### src/rtl/rf_spi_pkg.sv
// rtl/rf_spi_pkg.sv - shared types, constants and command decode helpers for the RF SPI responder
package rf_spi_pkg;

  localparam int             DEF_ADDR_W       = 10;
  localparam logic [9:0]     DEF_INTSTAT_ADDR = 10'h031;

  localparam int SHORT_CMD_BITS = 8;
  localparam int LONG_CMD_BITS  = 16;
  localparam int DATA_BITS      = 8;

  typedef enum logic {
    SHORT,
    LONG
  } access_t;

  typedef enum logic [2:0] {
    IDLE,
    CMD,
    LADDR,
    DATA_WR,
    DATA_RD,
    DONE
  } state_t;

  // Register address carried by the final address byte; hi is the long-form upper field.
  function automatic logic [DEF_ADDR_W-1:0] decode_addr(access_t acc, logic [6:0] hi,
                                                        logic [7:0] b);
    if (acc == SHORT) return {4'b0000, b[6:1]};
    return {hi, b[7:5]};
  endfunction

  // Write flag sits in bit 0 of a short command and bit 4 of the long second byte.
  function automatic logic decode_write(access_t acc, logic [7:0] b);
    return (acc == SHORT) ? b[0] : b[4];
  endfunction

endpackage

### src/rtl/rf_spi_responder_if.sv
// rtl/rf_spi_responder_if.sv - SPI pins, register-file port and interrupt lines of the responder
interface rf_spi_responder_if #(
  parameter int ADDR_W = 10
);
  logic              cs;
  logic              sck;
  logic              sdi;
  logic              sdo;
  logic              sdo_oe;
  logic [ADDR_W-1:0] reg_addr;
  logic              reg_wr;
  logic [7:0]        reg_wdata;
  logic              reg_rd;
  logic [7:0]        reg_rdata;
  logic              irq_req;
  logic              intr_n;

  modport slave (
    input  cs, sck, sdi, reg_rdata, irq_req,
    output sdo, sdo_oe, reg_addr, reg_wr, reg_wdata, reg_rd, intr_n
  );

  modport master (
    output cs, sck, sdi, reg_rdata, irq_req,
    input  sdo, sdo_oe, reg_addr, reg_wr, reg_wdata, reg_rd, intr_n
  );
endinterface

### src/rtl/spi_pin_sync.sv
// rtl/spi_pin_sync.sv - SPI pin synchronizer and sck edge detector
module spi_pin_sync #(
  parameter int SYNC_STAGES = 2
) (
  input  logic clk,
  input  logic rst,
  input  logic cs,
  input  logic sck,
  input  logic sdi,
  output logic cs_s,
  output logic sdi_s,
  output logic sck_rise,
  output logic sck_fall
);

  logic [SYNC_STAGES-1:0] cs_sync;
  logic [SYNC_STAGES-1:0] sck_sync;
  logic [SYNC_STAGES-1:0] sdi_sync;
  logic                   sck_d;

  // Shift the raw pins through the synchronizer chains; cs idles deasserted (high).
  always_ff @(posedge clk) begin
    if (rst) begin
      cs_sync  <= '1;
      sck_sync <= '0;
      sdi_sync <= '0;
      sck_d    <= 1'b0;
    end else begin
      cs_sync  <= {cs_sync[SYNC_STAGES-2:0], cs};
      sck_sync <= {sck_sync[SYNC_STAGES-2:0], sck};
      sdi_sync <= {sdi_sync[SYNC_STAGES-2:0], sdi};
      sck_d    <= sck_sync[SYNC_STAGES-1];
    end
  end

  assign cs_s     = cs_sync[SYNC_STAGES-1];
  assign sdi_s    = sdi_sync[SYNC_STAGES-1];
  assign sck_rise = sck_sync[SYNC_STAGES-1] & ~sck_d;
  assign sck_fall = ~sck_sync[SYNC_STAGES-1] & sck_d;

endmodule

### src/rtl/rf_spi_responder.sv
// rtl/rf_spi_responder.sv - SPI slave model of the RF transceiver host register interface
module rf_spi_responder
  import rf_spi_pkg::*;
#(
  parameter int                ADDR_W       = DEF_ADDR_W,
  parameter logic [ADDR_W-1:0] INTSTAT_ADDR = ADDR_W'(DEF_INTSTAT_ADDR),
  parameter int                SYNC_STAGES  = 2
) (
  input logic               clk,
  input logic               rst,
  rf_spi_responder_if.slave bus
);

  logic cs_s, sdi_s, sck_rise, sck_fall;

  state_t            state_q, state_d;
  logic [7:0]        cnt_q;
  logic [7:0]        shift_q;
  logic [6:0]        addr_hi_q;
  logic [7:0]        tx_q;
  logic              rd_cap_q;
  logic              wr_pend_q;
  logic              pending_q;
  logic              sdo_q, sdo_oe_q;
  logic              reg_rd_q, reg_wr_q;
  logic [ADDR_W-1:0] reg_addr_q;
  logic [7:0]        reg_wdata_q;

  logic [7:0] in_byte;
  logic [7:0] tx_src;
  logic       cmd_last, laddr_last, data_last, rd_end;

  spi_pin_sync #(.SYNC_STAGES(SYNC_STAGES)) u_pin_sync (
    .clk      (clk),
    .rst      (rst),
    .cs       (bus.cs),
    .sck      (bus.sck),
    .sdi      (bus.sdi),
    .cs_s     (cs_s),
    .sdi_s    (sdi_s),
    .sck_rise (sck_rise),
    .sck_fall (sck_fall)
  );

  // The byte completing on this rising edge, including the bit being sampled now.
  assign in_byte    = {shift_q[6:0], sdi_s};
  assign cmd_last   = sck_rise && (cnt_q == 8'(SHORT_CMD_BITS - 1));
  assign laddr_last = sck_rise && (cnt_q == 8'(LONG_CMD_BITS - SHORT_CMD_BITS - 1));
  assign data_last  = sck_rise && (cnt_q == 8'(DATA_BITS - 1));
  assign rd_end     = sck_fall && (cnt_q == 8'(DATA_BITS));
  // The first falling edge can land in the cycle read data arrives, so bypass the capture flop.
  assign tx_src     = rd_cap_q ? bus.reg_rdata : tx_q;

  // State register.
  always_ff @(posedge clk) begin
    if (rst) state_q <= IDLE;
    else     state_q <= state_d;
  end

  // Next-state decode; a deasserted cs forces IDLE from any state.
  always_comb begin
    state_d = state_q;
    case (state_q)
      IDLE:    if (!cs_s) state_d = CMD;
      CMD: begin
        if (cmd_last) begin
          if (in_byte[7])                    state_d = LADDR;
          else if (decode_write(SHORT, in_byte)) state_d = DATA_WR;
          else                               state_d = DATA_RD;
        end
      end
      LADDR:   if (laddr_last) state_d = decode_write(LONG, in_byte) ? DATA_WR : DATA_RD;
      DATA_WR: if (data_last) state_d = DONE;
      DATA_RD: if (rd_end) state_d = DONE;
      DONE:    state_d = DONE;
      default: state_d = IDLE;
    endcase
    if (cs_s) state_d = IDLE;
  end

  // Bit counting, shifting, address/data capture and register-port strobes.
  always_ff @(posedge clk) begin
    if (rst) begin
      cnt_q       <= '0;
      shift_q     <= '0;
      addr_hi_q   <= '0;
      tx_q        <= '0;
      rd_cap_q    <= 1'b0;
      wr_pend_q   <= 1'b0;
      reg_rd_q    <= 1'b0;
      reg_wr_q    <= 1'b0;
      reg_addr_q  <= '0;
      reg_wdata_q <= '0;
    end else begin
      reg_rd_q  <= 1'b0;
      wr_pend_q <= 1'b0;
      reg_wr_q  <= wr_pend_q;
      rd_cap_q  <= reg_rd_q;
      if (rd_cap_q) tx_q <= bus.reg_rdata;

      if (state_d != state_q)
        cnt_q <= '0;
      else if ((sck_rise && (state_q inside {CMD, LADDR, DATA_WR})) ||
               (sck_fall && state_q == DATA_RD && cnt_q < 8'(DATA_BITS)))
        cnt_q <= cnt_q + 8'd1;

      if (sck_rise && (state_q inside {CMD, LADDR, DATA_WR})) shift_q <= in_byte;

      if (!cs_s) begin
        case (state_q)
          CMD: begin
            if (cmd_last) begin
              if (in_byte[7]) begin
                addr_hi_q <= in_byte[6:0];
              end else begin
                reg_addr_q <= ADDR_W'(decode_addr(SHORT, 7'd0, in_byte));
                reg_rd_q   <= ~decode_write(SHORT, in_byte);
              end
            end
          end
          LADDR: begin
            if (laddr_last) begin
              reg_addr_q <= ADDR_W'(decode_addr(LONG, addr_hi_q, in_byte));
              reg_rd_q   <= ~decode_write(LONG, in_byte);
            end
          end
          DATA_WR: begin
            if (data_last) begin
              reg_wdata_q <= in_byte;
              wr_pend_q   <= 1'b1;
            end
          end
          default: ;
        endcase
      end
    end
  end

  // Read data goes out MSB first on falling edges; the driver releases on the ninth fall or cs rise.
  always_ff @(posedge clk) begin
    if (rst || state_d == IDLE) begin
      sdo_q    <= 1'b0;
      sdo_oe_q <= 1'b0;
    end else if (state_q == DATA_RD && sck_fall) begin
      if (cnt_q < 8'(DATA_BITS)) begin
        sdo_q    <= tx_src[3'd7 - cnt_q[2:0]];
        sdo_oe_q <= 1'b1;
      end else begin
        sdo_q    <= 1'b0;
        sdo_oe_q <= 1'b0;
      end
    end
  end

  // Pending interrupt: set by irq_req, cleared by a read of the status register; set wins.
  always_ff @(posedge clk) begin
    if (rst) pending_q <= 1'b0;
    else     pending_q <= bus.irq_req |
                          (pending_q & ~(reg_rd_q && reg_addr_q == INTSTAT_ADDR));
  end

  assign bus.sdo       = sdo_q;
  assign bus.sdo_oe    = sdo_oe_q;
  assign bus.reg_addr  = reg_addr_q;
  assign bus.reg_wr    = reg_wr_q;
  assign bus.reg_wdata = reg_wdata_q;
  assign bus.reg_rd    = reg_rd_q;
  assign bus.intr_n    = ~pending_q;

endmodule

### src/flat_wrapper.sv
// flat-port wrapper written by rule: the top's interface ports become plain ports
module rf_spi_responder_flat import rf_spi_pkg::*;
#(
  parameter int                ADDR_W       = DEF_ADDR_W,
  parameter logic [ADDR_W-1:0] INTSTAT_ADDR = ADDR_W'(DEF_INTSTAT_ADDR),
  parameter int                SYNC_STAGES  = 2
)
  (clk, rst, bus_cs, bus_sck, bus_sdi, bus_reg_rdata, bus_irq_req, bus_sdo, bus_sdo_oe, bus_reg_addr, bus_reg_wr, bus_reg_wdata, bus_reg_rd, bus_intr_n);
  rf_spi_responder_if #(.ADDR_W(ADDR_W)) bus_i ();
  input logic clk;
  input logic rst;
  input wire logic [$bits(bus_i.cs)-1:0] bus_cs;
  input wire logic [$bits(bus_i.sck)-1:0] bus_sck;
  input wire logic [$bits(bus_i.sdi)-1:0] bus_sdi;
  input wire logic [$bits(bus_i.reg_rdata)-1:0] bus_reg_rdata;
  input wire logic [$bits(bus_i.irq_req)-1:0] bus_irq_req;
  output wire logic [$bits(bus_i.sdo)-1:0] bus_sdo;
  output wire logic [$bits(bus_i.sdo_oe)-1:0] bus_sdo_oe;
  output wire logic [$bits(bus_i.reg_addr)-1:0] bus_reg_addr;
  output wire logic [$bits(bus_i.reg_wr)-1:0] bus_reg_wr;
  output wire logic [$bits(bus_i.reg_wdata)-1:0] bus_reg_wdata;
  output wire logic [$bits(bus_i.reg_rd)-1:0] bus_reg_rd;
  output wire logic [$bits(bus_i.intr_n)-1:0] bus_intr_n;
  assign bus_i.cs = bus_cs;
  assign bus_i.sck = bus_sck;
  assign bus_i.sdi = bus_sdi;
  assign bus_i.reg_rdata = bus_reg_rdata;
  assign bus_i.irq_req = bus_irq_req;
  assign bus_sdo = bus_i.sdo;
  assign bus_sdo_oe = bus_i.sdo_oe;
  assign bus_reg_addr = bus_i.reg_addr;
  assign bus_reg_wr = bus_i.reg_wr;
  assign bus_reg_wdata = bus_i.reg_wdata;
  assign bus_reg_rd = bus_i.reg_rd;
  assign bus_intr_n = bus_i.intr_n;
  rf_spi_responder #(.ADDR_W(ADDR_W), .INTSTAT_ADDR(INTSTAT_ADDR), .SYNC_STAGES(SYNC_STAGES)) u_core (.clk(clk), .rst(rst), .bus(bus_i));
endmodule
### config.mk
export PLATFORM = ihp-sg13g2
export DESIGN_NAME = rf_spi_responder_flat
export DESIGN_NICKNAME = d
export VERILOG_FILES = /design/src/rtl/rf_spi_pkg.sv /design/src/rtl/rf_spi_responder_if.sv /design/src/rtl/spi_pin_sync.sv /design/src/rtl/rf_spi_responder.sv /design/src/flat_wrapper.sv
export SDC_FILE = /design/constraint.sdc
export NUM_CORES = 1
export LEC_CHECK = 0
export ABC_CLOCK_PERIOD_IN_PS = 2000
export BUFFER_PORTS_ARGS = -buffer_cell sg13g2_buf_2
export CAP_MARGIN = 40
export CORE_ASPECT_RATIO = 0.8
export CORE_MARGIN = 30
export CORE_UTILIZATION = 55
export DETAILED_ROUTE_END_ITERATION = 7
export GPL_TIMING_DRIVEN = 1
export PLACE_DENSITY = 0.78
export SYNTH_ARGS = -nofsm -noshare
export SYNTH_HDL_FRONTEND = slang
export SYNTH_SLANG_ARGS = --single-unit
export TNS_END_PERCENT = 30
### constraint.sdc
create_clock -name clk -period 2 [get_ports clk]
set_input_delay 0.3 -clock clk [delete_from_list [all_inputs] [get_ports clk]]
set_output_delay 0.3 -clock clk [all_outputs]
set_load 0.005 [all_outputs]
-- Word-level counts from Yosys, hierarchy flattened
Index checks and enable logic that the tools add are counted.
- flip-flop bits (word level): 65
- input port bits: 14
- add/subtract/negate cells: 2
- magnitude comparators: 2
- equal/unequal tests: 12
- multiplexer cells: 23
- bitwise operators: 12
- reductions and logical operators: 18
- operators by type and width (operator ; number):
    $mux W10 ; 3
    $mux W3 ; 8
    $pmux W10 S2 ; 1
    $pmux W3 S6 ; 1
    $eq A10 B6 Y1 const B ; 1
    $add A8 B1 Y8 const B ; 1
    $eq A8 B3 Y1 const B ; 1
    $eq A8 B4 Y1 const B ; 1
    $lt A8 B4 Y1 const B ; 1
    $mux W8 ; 1
    $not A1 Y1 ; 8
    $mux W1 ; 7
    $eq A3 B2 Y1 const B ; 2
    $eq A3 B3 Y1 const B ; 2
    $logic_and A1 B1 Y1 ; 6
    $logic_not A3 Y1 ; 2
    $reduce_and A5 Y1 ; 1
    $lt A3 B4 Y1 const B ; 1
    $ne A2 B1 Y1 const B ; 2
    $reduce_and A4 Y1 ; 1
    $reduce_or A2 Y1 ; 2
    $and A1 B1 Y1 ; 3
    $bmux W1 S3 ; 1
    $eq A3 B1 Y1 const B ; 1
    10 further kinds ; 11

-- Logic depth before layout (Yosys ltp)
Gate-level depths: netlist (run 1).
- word-level depth: 8
- gate-level depth with buffers: 8
- depth with buffers taken out: 6

-- By module
Synthesis (run 1) repeated with hierarchy kept, for this count alone.
- cell total of the unflattened synthesis: 329
- area total of the unflattened synthesis: 5816.7 µm²
- modules (own cells, without submodules) (module ; times used ; cells each ; area an instance (µm²) ; seq. area each (µm²)):
    rf_spi_responder ; 1 ; 312 ; 5384.9 ; 2841.4
    spi_pin_sync ; 1 ; 17 ; 431.8 ; 342.9

-- Worst setup path after synthesis (run 1)
No wires, ideal clock.
- path type: register -> register
- from: register u_core.cnt_q[4]
- to: register u_core.cnt_q[0]
- arrival time: 1.282 ns
- data required time: 1.871 ns
- path slack: 0.589 ns
- cell stages (with the launch flop): 7
- buffers on the path: 0
- period minus slack after synthesis: 1.411 ns
- cell sequence: dfrbpq_1 -> or4_1 -> nor4_2 -> or3_1 -> nand4_1 -> mux2_2 -> nor3_2
- cells in the longest elaborated chain, start to end: 7
- elaborated cells between the ends (all ways): 15
- classes of those cells: order compare (1); eq/ne (3); mux (6); reduce/logical (5)
- RTL lines (what ; line ; text):
    start: declaration ; rf_spi_responder.sv:17 ; logic [7:0] cnt_q;
    start signal: assignment ; rf_spi_responder.sv:105 ; cnt_q <= cnt_q + 8'd1;
    $eq A8 B4 Y1 or $eq A8 B3 Y1 (tied branches) ; - ;
    $logic_and A1 B1 Y1, on equally long branches ; - ;
    $mux W3, on equally long branches ; - ;
    $pmux W3 S6 ; rf_spi_responder.sv:63 ; case (state_q)
    $mux W3 ; rf_spi_responder.sv:78 ; if (cs_s) state_d = IDLE;
    $ne A3 B3 Y1 ; rf_spi_responder.sv:101 ; if (state_d != state_q)
    $reduce_or A2 Y1 (no line) ; - ;
Several ways; a longest one is shown, not always the timed one.
A chain may end at the register's enable or synchronous reset.

-- Worst setup path in the final report (run 1)
- from: register u_core.cnt_q[4]
- to: register u_core.cnt_q[2]
The elaborated chain is that of the path after synthesis.

==> metrics.csv, run 1 <==
metric,value,unit
max-cap violations,0,
Hold Startpoint,bus_sck,
utilization after layout,67.6,%
Reg2Reg Setup Slack,0.39,ns
CP startpoint,u_core.cnt_q[4]$_SDFFE_PP0P_,
Rel. slew slack,85.3,%
pwr dens,407,nW/um2
tap cell count,0,
most frequent cells in the layout,"dfrbpq_1, tiehi, nand2_1",
Crit. End Element,register,
switching portion of total power,15.0,%
Area growth syn-to-layout,21.5,%
Setup Buffers After CTS,0,
Combinational Power Share,2.1,%
register area,3180,um2
max-fanout violation count,1,
Clock Pin Slew Worst Setup and Hold Paths,0.03,ns
Mapped Cells,318,
Metal3 Routed Length,4300,um
failing checks,max-fanout violations,
Clock Latency Late Sink,0.34,ns
GRT Overall Usage,5.02,%
r2r startpoint,u_core.cnt_q[4]$_SDFFE_PP0P_,
Critical Path Max Stage Delay,0.30,ns
crit path max fanout,8,
Metal2 global-route usage,12.5,%
global-route wire length before repair,14900,um
setup TNS,0,ns
Place WS,0.403,ns
P_leak,240,nW
drc violations,0,
sequential power share,62.4,%
Clock Tree Buf Depth,2,
worst min path class,in -> reg,
Clk pwr share,35.5,%
CTS Root Cell,buf_4,
Metal4 Use GR,0,%
"Seq/Total Area, Yosys",55.7,%
fill count,506,
WL/cell,21.0,um
syn_area_per_cell,18.0,um2
Routed Antenna Nets,0,
row cnt,24,
RePlAce Congestion,0.502,
Final Non-Filler Cells,446,
largest net degree at the start of global routing,17,
Synth Register Bits,65,
Tmin final,1.61,ns
first drt pass iteration count,4,
CTS Buf Count,17,
vias in the first global route,2487,
Resized cells post-CTS,0,
internal power,2.41,mW
GRT overflow,0,
share of the synthesized area in the top cell type,55.7,%
initial drt markers,138,
YS warnings,1,
reg2reg path depth,6,
CP bufs+invs,0,
Overall Power,2.83,mW
hold-critical path depth,2,
final slew viol count,0,
Post-synth top flop,dfrbpq_1,
RSZ-0062 raised after global routing,no,
Metal3 GRT Util,8.16,%
status,"complete, but fails checks",
multi-input combinational cell area,2340,um2
htree depth,4,
Setup crit start kind,register,
clock sinks,65,
Hold Crit Endpoint,u_core.u_pin_sync.sck_sync[0]$_SDFF_PP0_,
vias,2388,
Initial Util,55.6,%
# nets final,447,
Metal4 WL,83,um
die height,151,um
critical path depth in cells,6,
kind of critical path,reg -> reg,
dpl hpwl,7130,um
Setup WS post-layout,0.388,ns
NetSw,0.423,mW
"Arr. time, crit path",1.81,ns
input/output buffers,36,
final hold vios,0,
# setup viols final,0,
Peak VDD IR,6.55,mV
share of post-route cells with drive strength above 1,14.6,%
CTS tree,built,
crit share post-route,80.6,%
Ant. Diodes,0,
CP top delay family,simple AND/OR/NAND/NOR gates,
post-cts hold buffer count,0,
worst-margin pin slew,0.370,ns
Slowest cell on crit path,nor4_2,
crit path cell chain,or4_1 -> nor4_2 -> or3_1 -> nand4_1 -> mux2_2 -> nor3_2,
Synth cell types,33,
CORE AREA,10300,um2
fmax,620,MHz
Worst Path Required,2.20,ns
Post-Syn Area,5720,um2
WL final,9380,um
gr busiest metal,Metal2,
die area,26300,um2
Metal2 WL,5000,um
largest area contributor in the synthesized netlist,dfrbpq_1,
Vias/cell,5.35,
placed cells,414,
worst clock skew,0.00327,ns
chip width,174,um
initial antenna violation count,0,
Reg-to-Reg End,u_core.cnt_q[2]$_SDFFE_PP0P_,
Area contributors post-synth,"dfrbpq_1, nand2_1, mux2_1",
Top Ports,37,
## per-stage QoR
stage	cell area, um2	hold WS [ns]
final	6940	0.115
after global routing	6940	0.0825
after CTS	6940	0.100
after detailed placement	6470	0.250
after global placement	6470	0.250
after floorplan	6180	0.246
## worst reg2reg max path: cells and delay by family (launching register included)
family / cells / stage delay [ns]
mux: 1 / 0.28
simple gates: 5 / 0.99
flops: 1 / 0.22
## per-layer routing
metal	part of all wire (%)	up-vias
Metal3	46	30
Metal2	53	1056
Metal1	-	1302
Metal5	0	-
Metal4	0.88	0
## synth_stat cells, types with 2 or more instances
library cell  instances
a22oi_1               2
or4_1                 4
or2_1                 2
nand3_1               5
dfrbpq_1             65
and3_1                5
nor2b_1              11
o21ai_1              11
nand2b_1             11
xor2_1                7
nor3_2                9
and2_1               19
mux4_1                2
nor3_1                9
buf_1                17
buf_2                 4
nor2_1               23
nand4_1               5
inv_1                 4
a21oi_1              28
nand2_1              48
mux2_1               15
or3_1                 2
## sequential cells by signal, indices dropped and copies added, names as in the netlist, 2 cells and up
register and count:
u_core.u_pin_sync.cs_sync 2, u_core.shift_q 7, u_core.u_pin_sync.sck_sync 2, u_core.cnt_q 8, u_core.tx_q 8, u_core.bus.reg_addr 10, u_core.bus.reg_wdata 8, u_core.u_pin_sync.sdi_sync 2
u_core.state_q 3, u_core.addr_hi_q 7
## layout make-up
| type | instances | share of cell area (%) |
|---|---|---|
| Timing Repair Buffer | 53 | 6.48 |
| Multi-Input combinational cell | 227 | 33.7 |
| Tie cell | 65 | 6.79 |
| Clock buffer | 17 | 5.64 |
| Sequential cell | 65 | 45.9 |
| Clock inverter | 15 | 1.18 |
| Inverter | 4 | 0.314 |
## cells by family after synthesis
logic type | count (synthesis) | synth area share (%)
AOI/OAI and AO/OA | 43 | 7.05
xor gates and xnor gates | 8 | 2.03
muxes | 18 | 6.44
DFF | 65 | 55.7
other | 1 | 0.127
buffers and inverters | 25 | 3.17
and+or+nand+nor | 158 | 25.5
## worst max path at each step
stage	to	slack, ns
6_report	u_core.cnt_q[2]$_SDFFE_PP0P_	0.39
3_5_place_dp	u_core.bus.reg_wdata[0]$_SDFFE_PP0P_	0.40
2_1_floorplan	u_core.cnt_q[0]$_SDFFE_PP0P_	0.59
5_1_grt	u_core.bus.reg_wdata[1]$_SDFFE_PP0P_	0.28
3_3_place_gp	u_core.bus.reg_wdata[7]$_SDFFE_PP0P_	0.47
4_1_cts	u_core.bus.reg_wdata[0]$_SDFFE_PP0P_	0.38
## power by group through the flow
stage / logic (mW) / registers, mW / clock network, mW
detailed placement: 0.0562 / 1.78 / 0
floorplan: 0.0388 / 1.78 / 0
finish: 0.0580 / 1.77 / 1.01
global route: 0.0651 / 1.76 / 1.08
CTS: 0.0563 / 1.76 / 1.03
global placement: 0.0547 / 1.78 / 0
No activity file was read; power rests on OpenSTA's default activity.
==> run 2: changes to the inputs <==
ABC_CLOCK_PERIOD_IN_PS = 1400   (was 2000)
CORE_UTILIZATION = 52   (was 55)
PLACE_DENSITY = 0.77   (was 0.78)
clock period = 1.4 ns   (was 2 ns; I/O delays follow)
==> run 2 against run 1 <==
  * Maximum frequency is 13% higher
  * Setup slack worse by 0.42 ns
  * Cell area grew 3.4%
  * Final cell count is 6.1% higher
  * The run ends with max-fanout violations, negative setup slack unresolved
==> metrics.csv, run 2 (synthesis results as in run 1) <==
metric,value,unit
status,"complete, but fails checks",
failing checks,"max-fanout violations, negative setup slack",
Clock Latency Late Sink,0.34,ns
WL final,9980,um
final hold vios,0,
CORE AREA,10600,um2
WL/cell,21.1,um
most frequent cells in the layout,"tiehi, dfrbpq_1, nand2_1",
clock sinks,65,
Routed Antenna Nets,0,
die height,154,um
internal power,3.44,mW
die area,27200,um2
worst min path class,in -> reg,
Setup crit start kind,register,
Top Ports,37,
CTS tree,built,
drc violations,0,
final instance area,7180,um2
final slew viol count,0,
CTS Root Cell,buf_4,
"Arr. time, crit path",1.64,ns
NetSw,0.613,mW
worst-margin pin slew,0.224,ns
max-fanout violation count,1,
worst clock skew,0.00414,ns
Combinational Power Share,2.3,%
RSZ-0062 raised after global routing,yes,
RePlAce Congestion,0.494,
GRT Overall Usage,5.01,%
Tmin final,1.43,ns
Initial Util,54.0,%
Setup WS post-layout,-0.0287,ns
sequential power share,62.2,%
Clock Tree Buf Depth,2,
Critical Path Max Stage Delay,0.24,ns
Crit. End Element,register,
initial antenna violation count,0,
crit path cell chain,or4_1 -> nor4_2 -> or3_1 -> nand4_1 -> mux2_2 -> buf_4 -> nor3_2,
pwr dens,565,nW/um2
Ant. Diodes,0,
# nets final,474,
Slowest cell on crit path,or4_1,
crit share post-route,102,%
chip width,177,um
vias,2530,
Vias/cell,5.35,
GRT overflow,0,
Clk pwr share,35.6,%
crit path max fanout,7,
Clock Pin Slew Worst Setup and Hold Paths,0.03,ns
"commonest non-fill, non-tap cell in the layout",tiehi,
setup TNS,-0.133,ns
P_leak,250,nW
vias in the first global route,2530,
CP bufs+invs,1,
utilization after layout,67.9,%
dpl hpwl,7550,um
max-cap violations,0,
row cnt,24,
fill count,512,
switching portion of total power,15.1,%
CTS Buf Count,17,
CP top delay family,simple AND/OR/NAND/NOR gates,
tap cell count,0,
initial drt markers,134,
kind of critical path,reg -> reg,
Place WS,-0.0134,ns
Overall Power,4.06,mW
Area growth syn-to-layout,25.7,%
global-route wire length before repair,15500,um
fmax,700,MHz
Worst Path Required,1.61,ns
# setup viols final,8,
Rel. slew slack,91.1,%
htree depth,4,
Largest register FFs,10,
Peak VDD IR,9.67,mV
share of post-route cells with drive strength above 1,15.4,%
input/output buffers,36,
first drt pass iteration count,4,
placed instance area,6590,um2
largest net degree at the start of global routing,17,
-- run 2: cell count changes in the layout (fill, tap and decap cells not counted), sizes merged --
cell	previous run	this run
dlygate4sd3	0	2
buf	70	95
-- run 2: final timing paths --
| check | slack [ns] | from | depth (start not counted) | end |
|---|---|---|---|---|
| max reg2reg | -0.03 | u_core.cnt_q[4]$_SDFFE_PP0P_ | 7 | u_core.cnt_q[1]$_SDFFE_PP0P_ |
| min | 0.03 | bus_irq_req | 3 | u_core.pending_q$_SDFF_PP0_ |
| min reg2reg | 0.26 | u_core.u_pin_sync.sdi_sync[0]$_SDFF_PP0_ | 1 | u_core.u_pin_sync.sdi_sync[1]$_SDFF_PP0_ |
| max | -0.03 | u_core.cnt_q[4]$_SDFFE_PP0P_ | 7 | u_core.cnt_q[1]$_SDFFE_PP0P_ |
-- run 2: through the flow --
stage	std cells	hold WS (ns)
floorplan	382	0.246
global placement	430	0.248
detailed placement	430	0.251
CTS	467	0.00522
global route	473	0.0207
finish	473	0.0333
-- run 2: power groups by stage --
stage | combinational, mW | sequential (mW) | clock (mW)
floorplan | 0.0554 | 2.55 | 0
detailed placement | 0.0822 | 2.55 | 0
CTS | 0.0840 | 2.52 | 1.47
finish | 0.0929 | 2.52 | 1.44
global route | 0.105 | 2.52 | 1.55
global placement | 0.0808 | 2.55 | 0
-- run 2: layout make-up --
cell class | count | area, um2 | area share, %
Clock inverter | 15 | 81.6 | 1.14
Inverter | 4 | 21.8 | 0.303
Sequential cell | 65 | 3190 | 44.4
Clock buffer | 17 | 392 | 5.46
Timing Repair Buffer | 80 | 677 | 9.42
Tie cell | 65 | 472 | 6.57
Multi-Input combinational cell | 227 | 2350 | 32.8
-- run 2: repair_timing --
action                     in CTS  in global routing
resized for setup               0                  5
hold buffers                    0                  2
pin swaps                       4                 13
hold endpoints to repair        0                  2
setup buffers                   5                  5
setup endpoints to repair       7                 29
-- run 2: per-layer routing --
| metal | routed length (um) | global-route usage, % | part of all wire, % | vias up |
|---|---|---|---|---|
| Metal1 | - | - | - | 1355 |
| Metal2 | 5020 | 11.9 | 50 | 1105 |
| Metal3 | 4580 | 8.41 | 46 | 68 |
| Metal4 | 361 | 0.0648 | 3.6 | 2 |
| Metal5 | 20 | 0 | 0.20 | - |
-- run 2: tightest hold or removal path, cell delays in order --
cell	delay, ns
buf_2	0.06
a21oi_1	0.04
nor2_1	0.03
==> run 3: changes to the inputs <==
PLACE_DENSITY = unset   (was 0.77)
PLACE_DENSITY_LB_ADDON = 0.1   (was unset)
==> run 3 against run 2 <==
  * The run ends with max-fanout violations unresolved
  * Sequential cell count is the same
  * Cell area down 1.1%
  * Worst hold slack got worse by 0.00087 ns
  * Wire length decreased by 5.2%
  * Critical endpoint is now u_core.cnt_q[4]$_SDFFE_PP0P_
  * Largest power group unchanged
==> metrics.csv, run 3 (synthesis results as in run 1) <==
metric,value,unit
max-fanout violation count,1,
GRT Overall Usage,4.88,%
worst min path class,in -> reg,
die area,27200,um2
Clk pwr share,35.5,%
placed instance area,6600,um2
Slowest cell on crit path,mux2_2,
initial antenna violation count,0,
crit path cell chain,or4_1 -> nor4_2 -> or3_1 -> nand4_1 -> mux2_2 -> nor3_2,
vias,2410,
worst-margin pin slew,0.222,ns
multi-input combinational cell area,2350,um2
crit path max fanout,8,
Clock Latency Late Sink,0.33,ns
chip width,177,um
"Arr. time, crit path",1.55,ns
GRT overflow,0,
max-cap violations,0,
status,"complete, but fails checks",
final hold vios,0,
switching portion of total power,14.9,%
crit share post-route,96.7,%
Tmin final,1.35,ns
Overall Power,4.04,mW
Crit. End Element,register,
internal power,3.44,mW
P_leak,249,nW
vias in the first global route,2536,
final slew viol count,0,
Largest register FFs,10,
Peak VDD IR,12.2,mV
Reg2Reg Setup Slack,0.05,ns
tap cell count,0,
input/output buffers,36,
RSZ-0062 raised after global routing,yes,
row cnt,24,
Worst Path Required,1.59,ns
final instance area,7100,um2
failing checks,max-fanout violations,
pwr dens,569,nW/um2
share of post-route cells with drive strength above 1,15.2,%
htree depth,4,
global-route wire length before repair,15100,um
dpl hpwl,7270,um
Vias/cell,5.17,
drc violations,0,
most frequent cells in the layout,"dfrbpq_1, tiehi, nand2_1",
Critical Path Max Stage Delay,0.28,ns
sequential power share,62.4,%
die height,154,um
Ant. Diodes,0,
RePlAce Congestion,0.478,
Routed Antenna Nets,0,
CTS tree,built,
# setup viols final,0,
Clock Tree Buf Depth,2,
CTS Root Cell,buf_4,
Top Ports,37,
kind of critical path,reg -> reg,
CORE AREA,10600,um2
NetSw,0.604,mW
CTS Buf Count,17,
Rel. slew slack,91.2,%
register area,3180,um2
Area growth syn-to-layout,24.3,%
CP bufs+invs,0,
# nets final,467,
clock sinks,65,
worst clock skew,0.00614,ns
largest net degree at the start of global routing,17,
fmax,739,MHz
first drt pass iteration count,4,
CP top delay family,simple AND/OR/NAND/NOR gates,
initial drt markers,101,
WL final,9460,um
Combinational Power Share,2.1,%
setup TNS,0,ns
Clock Pin Slew Worst Setup and Hold Paths,0.03,ns
Initial Util,54.0,%
post-cts hold buffer count,0,
Setup crit start kind,register,
WL/cell,20.3,um
fill count,537,
-- run 3: power by group through the flow --
stage                     Combinational, mW  Sequential (mW)  Clock, mW
final                                0.0848             2.52       1.43
after detailed placement             0.0822             2.55          0
after global routing                 0.0967             2.52       1.54
after floorplan                      0.0554             2.55          0
after CTS                            0.0824             2.52       1.46
after global placement               0.0804             2.55          0
-- run 3: what timing repair did --
item	4_1_cts	5_1_grt
endpoints found under the setup margin	0	13
hold endpoints to repair	0	0
resized for setup	0	4
setup buffers	0	2
-- run 3: metal layers --
metal / global-route usage, % / share of wire (%) / wire length [um]
Metal2: 11.4 / 52 / 4930
Metal3: 8.38 / 47 / 4470
Metal4: 0 / 0.70 / 66
Metal5: 0 / 0 / 0
-- run 3: worst reg2reg max path, stage delays in order, from the launching register on --
cell      delay (ns)
dfrbpq_1        0.17
or4_1           0.23
nor4_2          0.17
or3_1           0.13
nand4_1         0.14
mux2_2          0.28
nor3_2          0.10
-- run 3: per-stage QoR --
stage	instances	hold slack [ns]	worst slack (ns)	utilization [%]
after detailed placement	432	0.250	0.0272	62.4
after floorplan	382	0.246	0.0346	-
after global placement	432	0.249	0.0840	62.4
after CTS	464	0.0178	0.0157	66.9
after global routing	466	0.00242	-0.0348	67.1
final	466	0.0324	0.0466	67.1
-- run 3: cell type report --
class	count	share of cell area (%)
sequential	65	44.8
multi-input combinational	227	33.1
timing repair buffer	73	8.48
tie	65	6.64
clock buffer	17	5.52
clock inverter	15	1.15
inverter	4	0.307
-- run 3: worst paths after layout --
path                                         endpoint                                     start  cells after the start
min          u_core.u_pin_sync.sck_sync[0]$_SDFF_PP0_                                   bus_sck                      2
max reg2reg              u_core.cnt_q[4]$_SDFFE_PP0P_              u_core.cnt_q[5]$_SDFFE_PP0P_                      6
max                      u_core.cnt_q[4]$_SDFFE_PP0P_              u_core.cnt_q[5]$_SDFFE_PP0P_                      6
min reg2reg  u_core.u_pin_sync.sdi_sync[1]$_SDFF_PP0_  u_core.u_pin_sync.sdi_sync[0]$_SDFF_PP0_                      1
